**src/rtl/smi_phy_manager.sv**
```systemverilog
// Sequences MDIO transactions for one PHY: a BMCR write after reset, periodic
// BMSR polls that publish link status, and single host accesses in between.
module smi_phy_manager #(
  parameter logic [4:0]  PHY_ADDR    = 5'd1,
  parameter logic [15:0] INIT_BMCR   = 16'h1200,
  parameter int unsigned POLL_CYCLES = 1000000,
  parameter int unsigned REQ_HOLD    = 256,
  parameter int unsigned XFER_CYCLES = 4608
) (
  input  logic        clk_100mhz,
  input  logic        rst_n,
  input  logic        host_req,
  input  logic        host_we,
  input  logic [4:0]  host_reg,
  input  logic [15:0] host_wdata,
  output logic        host_busy,
  output logic        host_done,
  output logic [15:0] host_rdata,
  output logic        host_err,
  output logic [4:0]  smi_phy_addr,
  output logic [4:0]  smi_reg_addr,
  output logic [15:0] smi_wdata,
  output logic        smi_do_read,
  output logic        smi_do_write,
  input  logic [15:0] smi_rdata,
  input  logic        smi_rdata_valid,
  output logic [15:0] bmsr,
  output logic        link_up,
  output logic        an_done,
  output logic        status_valid
);

  localparam int unsigned TMR_W = (POLL_CYCLES > 1) ? $clog2(POLL_CYCLES) : 1;
  localparam int unsigned CNT_W = $clog2(XFER_CYCLES);
  localparam logic [TMR_W-1:0] TMR_LAST  = TMR_W'(POLL_CYCLES - 1);
  localparam logic [CNT_W-1:0] XFER_LAST = CNT_W'(XFER_CYCLES - 1);
  localparam logic [CNT_W-1:0] HOLD_LAST = CNT_W'(REQ_HOLD - 1);

  typedef enum logic [1:0] {S_INIT, S_IDLE, S_XFER, S_DONE} state_t;
  typedef enum logic [1:0] {TAG_INIT, TAG_POLL, TAG_HOST} tag_t;

  state_t             state_q;
  tag_t               tag_q;
  logic               we_q;
  logic [4:0]         phy_q;
  logic [4:0]         reg_q;
  logic [15:0]        wdata_q;
  logic               rd_q;
  logic               wr_q;
  logic [CNT_W-1:0]   cnt_q;
  logic               pend_q;
  logic               busy_q;
  logic               done_q;
  logic [15:0]        hrdata_q;
  logic               herr_q;
  logic [15:0]        bmsr_q;
  logic               sv_q;
  logic [TMR_W-1:0]   tmr_q;
  logic [TMR_W-1:0]   tmr_d;
  logic               wrap;

  // Free-running poll timer; it keeps counting while transactions are in flight.
  always_comb begin
    wrap  = (tmr_q == TMR_LAST);
    tmr_d = wrap ? '0 : tmr_q + TMR_W'(1);
  end

  always_ff @(posedge clk_100mhz or negedge rst_n) begin
    if (!rst_n) tmr_q <= '0;
    else        tmr_q <= tmr_d;
  end

  always_ff @(posedge clk_100mhz or negedge rst_n) begin
    if (!rst_n) begin
      state_q  <= S_INIT;
      tag_q    <= TAG_INIT;
      we_q     <= 1'b0;
      phy_q    <= '0;
      reg_q    <= '0;
      wdata_q  <= '0;
      rd_q     <= 1'b0;
      wr_q     <= 1'b0;
      cnt_q    <= '0;
      pend_q   <= 1'b0;
      busy_q   <= 1'b1;
      done_q   <= 1'b0;
      hrdata_q <= '0;
      herr_q   <= 1'b0;
      bmsr_q   <= '0;
      sv_q     <= 1'b0;
    end else begin
      done_q <= 1'b0;
      case (state_q)
        S_INIT: begin
          tag_q   <= TAG_INIT;
          we_q    <= 1'b1;
          phy_q   <= PHY_ADDR;
          reg_q   <= 5'd0;
          wdata_q <= INIT_BMCR;
          wr_q    <= 1'b1;
          rd_q    <= 1'b0;
          cnt_q   <= '0;
          busy_q  <= 1'b1;
          state_q <= S_XFER;
        end
        S_IDLE: begin
          // Host has priority; a pending poll simply waits for the next IDLE.
          if (host_req) begin
            tag_q   <= TAG_HOST;
            we_q    <= host_we;
            phy_q   <= PHY_ADDR;
            reg_q   <= host_reg;
            wdata_q <= host_wdata;
            wr_q    <= host_we;
            rd_q    <= !host_we;
            cnt_q   <= '0;
            busy_q  <= 1'b1;
            state_q <= S_XFER;
          end else if (pend_q) begin
            tag_q   <= TAG_POLL;
            we_q    <= 1'b0;
            phy_q   <= PHY_ADDR;
            reg_q   <= 5'd1;
            wdata_q <= '0;
            wr_q    <= 1'b0;
            rd_q    <= 1'b1;
            pend_q  <= 1'b0;
            cnt_q   <= '0;
            busy_q  <= 1'b1;
            state_q <= S_XFER;
          end
        end
        S_XFER: begin
          cnt_q <= cnt_q + CNT_W'(1);
          if (cnt_q == HOLD_LAST) begin
            rd_q <= 1'b0;
            wr_q <= 1'b0;
          end
          if (cnt_q == XFER_LAST) state_q <= S_DONE;
        end
        S_DONE: begin
          case (tag_q)
            TAG_POLL: begin
              if (smi_rdata_valid) begin
                bmsr_q <= smi_rdata;
                sv_q   <= 1'b1;
              end
            end
            TAG_HOST: begin
              done_q <= 1'b1;
              if (we_q) begin
                herr_q <= 1'b0;
              end else begin
                hrdata_q <= smi_rdata;
                herr_q   <= !smi_rdata_valid;
              end
            end
            default: ;
          endcase
          busy_q  <= 1'b0;
          state_q <= S_IDLE;
        end
        default: state_q <= S_INIT;
      endcase
      // A wrap that lands while a poll is already pending collapses into it.
      if (wrap) pend_q <= 1'b1;
    end
  end

  assign host_busy    = busy_q;
  assign host_done    = done_q;
  assign host_rdata   = hrdata_q;
  assign host_err     = herr_q;
  assign smi_phy_addr = phy_q;
  assign smi_reg_addr = reg_q;
  assign smi_wdata    = wdata_q;
  assign smi_do_read  = rd_q;
  assign smi_do_write = wr_q;
  assign bmsr         = bmsr_q;
  assign link_up      = bmsr_q[2];
  assign an_done      = bmsr_q[5];
  assign status_valid = sv_q;

endmodule

```
**config.mk**
```make
export PLATFORM = ihp-sg13g2
export DESIGN_NAME = smi_phy_manager
export DESIGN_NICKNAME = d
export VERILOG_FILES = /design/src/rtl/smi_phy_manager.sv
export SDC_FILE = /design/constraint.sdc
export NUM_CORES = 1
export LEC_CHECK = 0
export BUFFER_PORTS_ARGS = -buffer_cell sg13g2_buf_2
export CAP_MARGIN = 10
export CORE_MARGIN = 17
export CORE_UTILIZATION = 58
export DETAILED_ROUTE_END_ITERATION = 10
export PLACE_DENSITY = 0.89
export SLEW_MARGIN = 20
export SYNTH_ARGS = -nofsm -noshare
export SYNTH_HDL_FRONTEND = slang
export SYNTH_SLANG_ARGS = --single-unit
```
**constraint.sdc**
```tcl
create_clock -name clk_100mhz -period 2.09 [get_ports clk_100mhz]
set_input_delay 0.5225 -clock clk_100mhz [delete_from_list [all_inputs] [get_ports clk_100mhz]]
set_output_delay 0.5225 -clock clk_100mhz [all_outputs]
set_load 0.005 [all_outputs]
```
**After elaboration in Yosys (flattened, before gate mapping)**

Cells that the tools add are included.

- Flip-flop bits (word level): 103
- Input bits: 42
- Logic and storage cells: 83

- Add/subtract/negate cells: 2
- Equality and inequality tests: 12
- Multiplexer cells: 35
- Bitwise logic cells: 1
- Reductions and logical operators: 16

Operators with widths:

| operator | count |
|---|---|
| $pmux W13 S3 | 1 |
| $mux W16 | 2 |
| $pmux W16 S2 | 1 |
| $mux W13 | 2 |
| $add A20 B1 Y20 const B | 1 |
| $eq A20 B20 Y1 const B | 1 |
| $mux W20 | 1 |
| $pmux W5 S2 | 2 |
| $mux W5 | 3 |
| $add A13 B1 Y13 const B | 1 |
| $eq A13 B13 Y1 const B | 1 |
| $eq A13 B8 Y1 const B | 1 |
| $mux W1 | 12 |
| $reduce_and A2 Y1 | 6 |
| $mux W2 | 5 |
| $pmux W1 S3 | 3 |
| $reduce_and A3 Y1 | 3 |
| $pmux W2 S4 | 1 |
| $eq A2 B2 Y1 const B | 3 |
| $reduce_bool A3 Y1 | 2 |
| $eq A2 B1 Y1 const B | 2 |
| $ne A2 B2 Y1 const B | 2 |
| $pmux W2 S2 | 1 |
| $reduce_bool A2 Y1 | 2 |
| other kinds (6) | 7 |

**Longest topological paths before layout**

Gate-level depths: netlist of run 1.

- Depth after elaboration: 3
- Depth in mapped cells: 7
- Mapped depth without buffers: 5

**Worst setup path after synthesis of run 1**

Ideal clock, no wire load.

- Path type: in2reg
- Start point: input smi_rdata_valid
- End point: register bmsr_q[10], in the netlist bmsr[10]
- Arrival time: 1.145 ns
- Required time: 1.968 ns
- Slack: 0.823 ns
- Stages: 4
- Path buffers: 1
- Cell sequence: nand2_1 > nor3_2 > buf_8 > mux2_1

- Cells in the longest elaborated chain, start to end: 1

RTL lines:

| what | RTL line | RTL |
|---|---|---|
| start: declaration | 26 | `input logic smi_rdata_valid,` |
| $reduce_and A3 Y1 (no source line) | -- |  |
| end signal: assignment | 145 | `bmsr_q <= smi_rdata;` |
| end: declaration | 56 | `logic [15:0] bmsr_q;` |

Every way passes these cells.
A chain may end at the register's enable or synchronous reset.

**Worst setup path after layout of run 1**

- Start point: register state_q[0]
- End point: register hrdata_q[1], in the netlist host_rdata[1]

- Cells in the longest elaborated chain, start to end: 2

RTL lines:

| what | RTL line | RTL |
|---|---|---|
| start: declaration | 42 | `state_t state_q;` |
| start signal: assignment | 75 | `state_q <= S_INIT;` |
| start signal: assignment | 104 | `state_q <= S_XFER;` |
| start signal: assignment | 118 | `state_q <= S_XFER;` |
| $eq A2 B2 Y1 | 93 | `case (state_q)` |
| $reduce_and A3 Y1 (no source line) | -- |  |
| end signal: assignment | 154 | `hrdata_q <= smi_rdata;` |
| end: declaration | 54 | `logic [15:0] hrdata_q;` |

Every way passes these cells.

==> results.py, run 1 <==
metrics = {
    "run_status": {
        "violations": "fanout limit",
        "status": "finished, violations left",
    },
    "routing": {
        "via_count": 3248,
        "drt-total-wl_um": 14400,
        "drt_iter0_drc": 212,
        "metal3_length_um": 6130,
        "ant_nets": 0,
        "drtPass1Iterations": 4,
        "metal2Wirelength_um": 7790,
        "dr_wl_metal4_um": 515,
        "drc": 0,
        "vias_per_cell": 6.16,
        "drt-wirelength-per-cell_um": 27.4,
    },
    "placement": {
        "preCtsSetupSlack_ns": 0.474,
        "dp_hpwl_um": 11500,
        "gp_congestion": 0.546,
        "placed_cell_area_um2": 8830,
        "place.port_buffers": 103,
    },
    "logic_synthesis": {
        "synth-seq-cells": 99,
        "synth_xor_area_frac": 0.0277,
        "synth_cell_types": 33,
        "netlist_instances": 379,
        "synth_simple_gate_area_frac": 0.138,
        "synthMuxAreaShare": 0.0878,
        "synthTopCellsByArea": "dfrbpq_1 (62%), mux2_1 (8.8%), a22oi_1 (3.2%)",
        "synth_top_area_frac": 0.618,
        "yosys_warnings": 1,
        "synth_comb_area_leader": "simple AND/OR/NAND/NOR gates",
        "synth_compound_area_frac": 0.0743,
        "ys_seq_area_frac": 0.618,
        "yosys.area.top_type": "dfrbpq_1",
        "synth.avg_cell_area_um2": 20.7,
        "syn_area_um2": 7850,
    },
    "cts": {
        "cts_resized": 0,
        "cts.sinks": 99,
        "cts-root-buf": "buf_4",
        "cts_tree": "built",
        "clk_path_buf_depth": 2,
        "cts_setup_buffers": 0,
        "cts_buffers": 17,
        "ctsHoldBuffers": 0,
        "htreeDepth": 4,
        "cts.clk_slew.worst_paths_ns": 0.04,
        "clk_latency_ns": 0.34,
    },
    "floorplanning": {
        "coreArea_um2": 13100,
        "dieArea_um2": 22600,
        "die_w_um": 150,
        "rows": 30,
        "taps": 0,
        "start_util": 0.599,
        "io-pin-count": 108,
        "die_h_um": 150,
    },
    "cells_and_area": {
        "regArea_um2": 4850,
        "fillers": 564,
        "diodes": 0,
        "fin_nets": 558,
        "fin_util": 0.708,
        "drive_gt1_frac": 0.249,
        "final_area_um2": 9290,
        "final_cell_mix": "buf_2 (104), dfrbpq_1 (99), inv_1 (48), mux2_1 (38), buf_1 (32)",
        "multi_input_area_um2": 2580,
        "area_growth_pct": 18.3,
        "layout_commonest_cell": "buf_2",
    },
    "min_path": {
        "hp-start": "smi_phy_addr[0]",
        "min_path_type": "reg2reg",
    },
    "pwr": {
        "p_leak_nw": 300,
        "p_int_mw": 3.15,
        "swShare": 0.136,
        "power_density_nw_per_um2": 392,
        "clock_power_share": 0.289,
        "ir_drop_mv": 5.19,
        "p_switching_uw": 497,
        "p_seq_frac": 0.693,
        "share_comb_of_total_power": 0.017,
    },
    "grt": {
        "grt_pass1_wl_um": 22800,
        "grt_pass1_vias": 3359,
        "grt.total_usage": 0.0898,
        "grt-ovfl-total": 0,
        "antenna_found_initial": 0,
        "grt_max_degree": 17,
    },
    "setup_path": {
        "cp-startpoint": "state_q[0]",
        "path_class": "reg2reg",
        "critPathSlowestCell": "nor2b_1",
        "start_kind": "flip-flop",
        "critical_path.cell_chain": "nand2_1 > nor3_2 > nor2b_1 > buf_1 > mux2_1",
        "cp_top_family": "simple AND/OR/NAND/NOR gates",
        "critPathRequiredTime_ns": 2.31,
        "r2r-start": "state_q[0]",
        "arrival_ns": 1.71,
        "critPathMaxFanout": 7,
        "slowest_delay_ns": 0.37,
        "cp_num_buf_inv": 1,
        "cp-end-kind": "flip-flop",
    },
    "timing": {
        "finalMaxSlewViolations": 0,
        "period_needed_ns": 1.49,
        "fin_skew_ns": 0.00816,
        "fmax_ghz": 0.672,
        "tns_ns": 0,
        "max_slew.worst_pin.slew_ns": 0.404,
        "slew_headroom": 0.839,
        "fin_crit_sh": 0.712,
        "drv_fanout": 1,
        "finalHoldViolCount": 0,
        "setup_slack_ns": 0.601,
        "rsz0062_at_grt": "false",
        "setup_viol": 0,
        "hold-worst-slack_ns": 0.284,
    },
    "flow_run": {
        "max-cap-violations": 0,
    },
}
-- layout make-up --
cell class / count / area share
clock buffers: 17 / 0.0422
inverters: 36 / 0.0213
multi-input cells: 222 / 0.277
tie cells: 4 / 0.00312
clock inverters: 13 / 0.00761
flip-flops and latches: 99 / 0.522
repair buffers: 136 / 0.127
-- logic make-up (layout without fill, tap and decap cells) --
family | count (synthesis) | in the layout
other | 1 | 4
buffers and inverters | 57 | 202
flip-flops | 99 | 99
multiplexers | 38 | 38
AO/OA/AOI/OAI | 59 | 59
XOR/XNOR | 15 | 15
AND/OR/NAND/NOR | 110 | 110
-- per-layer routing --
layer	track usage	share of wire	vias to the layer above
Metal1	-	-	1667
Metal2	0.239	0.54	1493
Metal3	0.131	0.42	88
Metal4	0.00143	0.036	0
Metal5	0	0	-
-- synth_stat cells, drive strengths merged --
cell,n
dfrbpq,99
mux2,38
inv,36
nand2,24
a22oi,23
buf,21
o21ai,21
nor2,18
xnor2,14
a21oi,13
nand4,10
nand3,8
nor4,8
and2,6
nor3,6
or2,6
or3,6
nand2b,5
and4,4
nand3b,4
nor2b,4
a21o,2
and3,1
tielo,1
xor2,1
-- path summary, 6_finish.rpt --
path                       slack (ns)  cells after the start              end
min reg2reg                      0.28                      1  smi_phy_addr[0]
max                              0.60                      5    host_rdata[1]
max in group asynchronous        1.13                      3     smi_wdata[6]
max reg2reg                      0.60                      5    host_rdata[1]
min in group asynchronous        0.43                      1        tmr_q[11]
min                              0.28                      1  smi_phy_addr[0]
-- sequential cells by signal, summed over array words and instances, names as in the netlist --
register	flops
bmsr	16
cnt_q	13
host_busy	1
host_done	1
host_err	1
host_rdata	16
pend_q	1
smi_do_read	1
smi_do_write	1
smi_phy_addr	1
smi_reg_addr	5
smi_wdata	16
state_q	2
status_valid	1
tag_q	2
tmr_q	20
we_q	1
-- per-stage QoR --
step,total power [mW],instances
2_1_floorplan,2.56,382
3_3_place_gp,2.62,497
3_5_place_dp,2.62,497
4_1_cts,3.67,527
5_1_grt,3.75,527
6_report,3.65,527
-- power groups by stage --
stage	logic [mW]	registers [mW]	clock network, mW
6_report	0.0633	2.53	1.05
5_1_grt	0.0700	2.53	1.15
3_3_place_gp	0.0605	2.56	0
3_5_place_dp	0.0632	2.56	0
2_1_floorplan	0.00374	2.56	0
4_1_cts	0.0634	2.53	1.08
Power figures use the tool's default switching activity.
==> run 2: changes to the inputs <==
- ABC_AREA: not set -> 1
- CORE_UTILIZATION: 58 -> 48
- PLACE_DENSITY: 0.89 -> 0.79
- clock period: 2.09 -> 1.2 ns (I/O delays scaled with it)
==> run 2 against run 1 <==
  * The run ends with fanout limit, setup timing unresolved
  * Worst setup slack got worse by 0.81 ns
  * Wire length is 4.7% higher
  * Highest routed layer unchanged
  * Register-to-register slack got worse by 0.81 ns
  * Non-clock buffer count grew 64
  * Area after synthesis is 4.3% lower
  * Largest cell class unchanged
  * Flip-flop and latch count is the same
  * Die area rose by 12%
  * Global-route usage down 0.96 points
  * Largest power group unchanged
==> results.py, run 2 <==
metrics = {
    "setup_path": {
        "critPathRequiredTime_ns": 1.42,
        "critPathMaxFanout": 4,
        "timing.rr.end": "tmr_q[18]",
        "r2r_slack_ns": -0.21,
        "r2r_cells": 10,
        "path_class": "reg2reg",
        "start_kind": "flip-flop",
        "r2r-start": "tmr_q[2]",
        "cp-end-kind": "flip-flop",
        "arrival_ns": 1.63,
    },
    "run_status": {
        "status": "finished, violations left",
        "violations": "fanout limit, setup timing",
    },
    "min_path": {
        "worstHoldEndpoint": "host_err",
        "min_path_type": "in2reg",
        "hp-start": "smi_rdata_valid",
        "hold-path-cell-count": 2,
    },
    "grt": {
        "grt_use_metal4": 0.00356,
        "grt_max_degree": 17,
        "grt_use_metal3": 0.121,
        "top_usage_layer": "Metal2",
        "grt.total_usage": 0.0802,
        "grt_util_metal2": 0.207,
        "grt_pass1_wl_um": 23600,
        "antenna_found_initial": 0,
        "grt_pass1_vias": 3715,
        "grt-ovfl-total": 0,
    },
    "logic_synthesis": {
        "synthTopCellsByCount": "dfrbpq_1 (99), nand2_1 (74), inv_1 (73), o21ai_1 (67), nor2_1 (29)",
        "synth_cell_types": 24,
        "syn_area_um2": 7510,
        "yosys_warnings": 1,
        "yosys.area.top_type": "dfrbpq_1",
        "netlist_instances": 432,
        "ys_seq_area_frac": 0.645,
        "ys.flop_type": "dfrbpq_1",
        "synthTopCellsByArea": "dfrbpq_1 (65%), o21ai_1 (8.1%), nand2_1 (7.1%)",
        "synth_top_area_frac": 0.645,
        "synth-seq-cells": 99,
        "synth.avg_cell_area_um2": 17.4,
        "yosysMostFrequentCell": "dfrbpq_1",
    },
    "placement": {
        "place.port_buffers": 103,
        "gp_congestion": 0.581,
        "dp_hpwl_um": 11500,
        "placed_cell_area_um2": 9020,
        "preCtsSetupSlack_ns": -0.215,
    },
    "timing": {
        "fin_crit_sh": 1.17,
        "fin_skew_ns": 0.00937,
        "tns_ns": -1.76,
        "setup_slack_ns": -0.210,
        "drv_fanout": 1,
        "fmax_ghz": 0.709,
        "period_needed_ns": 1.41,
        "slew_headroom": 0.906,
        "finalHoldViolCount": 0,
        "finalMaxSlewViolations": 0,
        "max_slew.worst_pin.slew_ns": 0.236,
        "setup_viol": 16,
        "rsz0062_at_grt": "true",
    },
    "cells_and_area": {
        "drive_gt1_frac": 0.322,
        "area_growth_pct": 31.6,
        "final_cell_mix": "buf_2 (126), dfrbpq_1 (95), inv_1 (81), o21ai_1 (67), buf_1 (65)",
        "fillers": 732,
        "fin_nets": 679,
        "final_area_um2": 9890,
        "top_register": "tmr_q",
        "layout_commonest_cell": "buf_2",
        "diodes": 0,
        "largest_reg_flops": 20,
    },
    "pwr": {
        "total_power_mw": 6.34,
        "power_density_nw_per_um2": 641,
        "ir_drop_mv": 14.8,
        "p_leak_nw": 393,
    },
    "floorplanning": {
        "io-pin-count": 108,
        "start_util": 0.498,
        "die_h_um": 159,
        "taps": 0,
        "rows": 32,
        "die_w_um": 159,
        "coreArea_um2": 15100,
        "dieArea_um2": 25300,
    },
    "routing": {
        "drc": 0,
        "drt-wirelength-per-cell_um": 23.3,
        "vias_per_cell": 5.46,
        "via_count": 3551,
        "drt_iter0_drc": 197,
        "drtPass1Iterations": 4,
        "drt-total-wl_um": 15100,
        "ant_nets": 0,
    },
    "cts": {
        "clk_path_buf_depth": 2,
        "cts.clk_slew.worst_paths_ns": 0.04,
        "cts_buffers": 17,
        "htreeDepth": 4,
        "cts.sinks": 99,
        "cts-root-buf": "buf_4",
        "cts_tree": "built",
        "clk_latency_ns": 0.34,
        "ctsHoldBuffers": 0,
    },
    "flow_run": {
        "max-cap-violations": 0,
    },
}
==> run 2: cell types whose count changed in the layout (fill, tap and decap cells not counted), moves of 13 or more <==
| cell | before | now |
|---|---|---|
| a22oi_1 | 23 | 1 |
| mux2_1 | 38 | 1 |
| nor2_2 | 1 | 16 |
| nand2_1 | 24 | 61 |
| nand2_2 | 0 | 13 |
| buf_2 | 104 | 126 |
| inv_1 | 48 | 81 |
| buf_1 | 32 | 65 |
| o21ai_1 | 21 | 67 |
==> run 2: how the worst max path moves through the flow <==
stage / start / end / slack (ns) / depth (start not counted)
2_1_floorplan: tmr_q[1] / tmr_q[19] / -0.37 / 9
3_3_place_gp: tmr_q[2] / tmr_q[17] / -0.12 / 10
3_5_place_dp: tmr_q[2] / tmr_q[16] / -0.21 / 10
4_1_cts: tmr_q[2] / tmr_q[19] / -0.19 / 10
5_1_grt: tmr_q[2] / tmr_q[19] / -0.34 / 10
6_report: tmr_q[2] / tmr_q[18] / -0.21 / 10
==> run 2: worst max-delay path: stages (launching register included) <==
cell and delay [ns]:
dfrbpq_1 0.18, nand3_1 0.13, nor3_2 0.11, nand4_1 0.15, nor3_2 0.11, nand4_1 0.16, nor3_2 0.17, inv_2 0.08
nor2_2 0.08, nand2b_2 0.08, a21oi_2 0.06
==> run 2: report_power, final <==
part           total (mW)  switching (mW)  internal [mW]
Combinational       0.141          0.0780         0.0633
Clock                1.87           0.811           1.06
Sequential           4.33         0.00322           4.33
==> run 2: logic make-up after synthesis <==
| logic type | share of synthesized area |
|---|---|
| compound gates | 0.0956 |
| xor+xnor | 0.0193 |
| buf+inv | 0.0703 |
| flops | 0.645 |
| mux | 0.00241 |
| other cells | 0.000966 |
| simple gates | 0.166 |
==> run 2: per-layer routing <==
metal	wire, um	vias to the layer above
Metal4	332	0
Metal2	8250	1599
Metal5	0	-
Metal1	-	1877
Metal3	6530	75
==> run 2: what timing repair did <==
action                                  4_1_cts  5_1_grt
endpoints found under the setup margin       15       69
resized for setup                            21       45
setup buffers                                24       16
pin swaps                                     9       11
==> run 2: layout make-up <==
type	count	area, um^2	area share
Sequential cell	99	4860	0.491
Multi-Input combinational cell	241	2290	0.232
Timing Repair Buffer	200	1810	0.183
Inverter	74	421	0.0426
Clock buffer	19	406	0.0411
Clock inverter	13	70.8	0.00715
Tie cell	4	29.0	0.00294
==> run 2: metrics by stage <==
stage / hold slack [ns] / cells / utilization
floorplan: 0.245 / 435 / -
global placement: 0.273 / 599 / 0.598
detailed placement: 0.277 / 599 / 0.598
CTS: 0.115 / 653 / 0.644
global route: 0.0867 / 650 / 0.655
finish: 0.122 / 650 / 0.655
==> run 3: changes to the inputs <==
- PLACE_DENSITY: 0.79 -> 0.75
==> run 3 against run 2 <==
  * The flow still finishes with violations (fanout limit, setup timing)
  * Via count fell by 0.76%
  * Final cell count shrank 0.46%
  * Worst hold slack better by 0.0043 ns
  * Count of clock-buffer cells in the layout unchanged
==> results.py, run 3 (synthesized netlist as in run 2, its figures left out) <==
metrics = {
    "run_status": {
        "status": "finished, violations left",
        "violations": "fanout limit, setup timing",
    },
    "timing": {
        "drv_fanout": 1,
        "fmax_ghz": 0.711,
        "finalMaxSlewViolations": 0,
        "hold-worst-slack_ns": 0.126,
        "finalHoldViolCount": 0,
        "rsz0062_at_grt": "true",
        "tns_ns": -1.34,
        "period_needed_ns": 1.41,
        "fin_crit_sh": 1.17,
        "setup_viol": 13,
        "setup_slack_ns": -0.206,
        "fin_skew_ns": 0.00666,
        "max_slew.worst_pin.slew_ns": 0.237,
        "slew_headroom": 0.906,
    },
    "placement": {
        "dp_cells": 603,
        "dp_hpwl_um": 11200,
        "placed_cell_area_um2": 9030,
        "place.port_buffers": 103,
        "gp_congestion": 0.574,
        "preCtsSetupSlack_ns": -0.212,
    },
    "cells_and_area": {
        "drive_gt1_frac": 0.298,
        "diodes": 0,
        "final_cell_mix": "buf_2 (121), dfrbpq_1 (95), inv_1 (81), buf_1 (71), o21ai_1 (67)",
        "top_register": "tmr_q",
        "layout_commonest_cell": "buf_2",
        "fin_nets": 676,
        "final_area_um2": 9770,
        "fin_util": 0.647,
        "layout.cells.non_filler": 647,
        "largest_reg_flops": 20,
        "area_growth_pct": 30.0,
    },
    "cts": {
        "cts_tree": "built",
        "cts.clk_slew.worst_paths_ns": 0.04,
        "clk_latency_ns": 0.34,
        "cts-root-buf": "buf_4",
        "htreeDepth": 4,
        "cts_buffers": 17,
        "cts.sinks": 99,
        "clk_path_buf_depth": 2,
    },
    "floorplanning": {
        "dieArea_um2": 25300,
        "die_h_um": 159,
        "start_util": 0.498,
        "die_w_um": 159,
        "coreArea_um2": 15100,
        "io-pin-count": 108,
        "taps": 0,
        "rows": 32,
    },
    "routing": {
        "ant_nets": 0,
        "via_count": 3524,
        "drc": 0,
        "vias_per_cell": 5.45,
        "drt-wirelength-per-cell_um": 22.5,
        "drtPass1Iterations": 4,
        "drt_iter0_drc": 166,
        "drt-total-wl_um": 14600,
    },
    "setup_path": {
        "cp_top_family": "simple AND/OR/NAND/NOR gates",
        "critPathRequiredTime_ns": 1.42,
        "critical_path.cell_chain": "nand3_1 > nor3_2 > nand4_1 > nor3_2 > nand4_1 > nor3_2 > inv_2 > nor2_2 > nand2b_2 > nand2_1 > nor2_2",
        "cp-startpoint": "tmr_q[2]",
        "start_kind": "flip-flop",
        "r2r-start": "tmr_q[2]",
        "crit_top_cell": "nor3_2",
        "cp-end-kind": "flip-flop",
        "path_class": "reg2reg",
        "slowest_delay_ns": 0.18,
        "cp_num_buf_inv": 1,
        "arrival_ns": 1.63,
        "critPathSlowestCell": "dfrbpq_1",
        "critPathMaxFanout": 3,
    },
    "pwr": {
        "p_int_mw": 5.44,
        "ir_drop_mv": 21.5,
        "p_switching_uw": 899,
        "share_comb_of_total_power": 0.021,
        "power_density_nw_per_um2": 649,
        "swShare": 0.142,
        "total_power_mw": 6.34,
        "p_leak_nw": 397,
        "p_seq_frac": 0.683,
        "clock_power_share": 0.296,
    },
    "min_path": {
        "hp-start": "smi_rdata_valid",
        "min_path_type": "in2reg",
    },
    "grt": {
        "grt_pass1_wl_um": 23100,
        "antenna_found_initial": 0,
        "grt_max_degree": 17,
        "grt.total_usage": 0.0785,
        "grt_pass1_vias": 3700,
        "grt-ovfl-total": 0,
    },
    "flow_run": {
        "max-cap-violations": 0,
    },
}
-- run 3: layer usage --
layer   GRT usage  wire [um]
Metal2      0.190       7540
Metal3      0.131       6640
Metal4   0.000178        395
Metal5          0          0
-- run 3: layout make-up --
type / count / area, um^2
repair buffers: 197 / 1730
clock buffers: 19 / 406
multi-input cells: 241 / 2260
tie cells: 4 / 29.0
flip-flops and latches: 99 / 4860
fillers: 744 / 5330
inverters: 74 / 417
clock inverters: 13 / 70.8
-- run 3: power by group through the flow --
stage,Clock (mW),Sequential [mW],Combinational [mW]
6_report,1.88,4.33,0.133
5_1_grt,2.03,4.33,0.148
4_1_cts,1.91,4.33,0.133
3_5_place_dp,0,4.38,0.133
3_3_place_gp,0,4.38,0.129
2_1_floorplan,0,4.38,0.0227
-- run 3: repair_timing --
item                       4_1_cts  5_1_grt
resized for setup               10       42
hold buffers                     0        0
setup buffers                   20        8
setup endpoints to repair       14       66
pin swaps                        5       11
-- run 3: final timing paths --
kind,to,slack [ns],depth (start not counted)
min in group asynchronous,smi_reg_addr[0],0.29,2
hold reg to reg,status_valid,0.28,1
setup / recovery,tmr_q[17],-0.21,11
hold / removal,host_err,0.13,2
setup reg to reg,tmr_q[17],-0.21,11
max in group asynchronous,bmsr[3],0.58,3
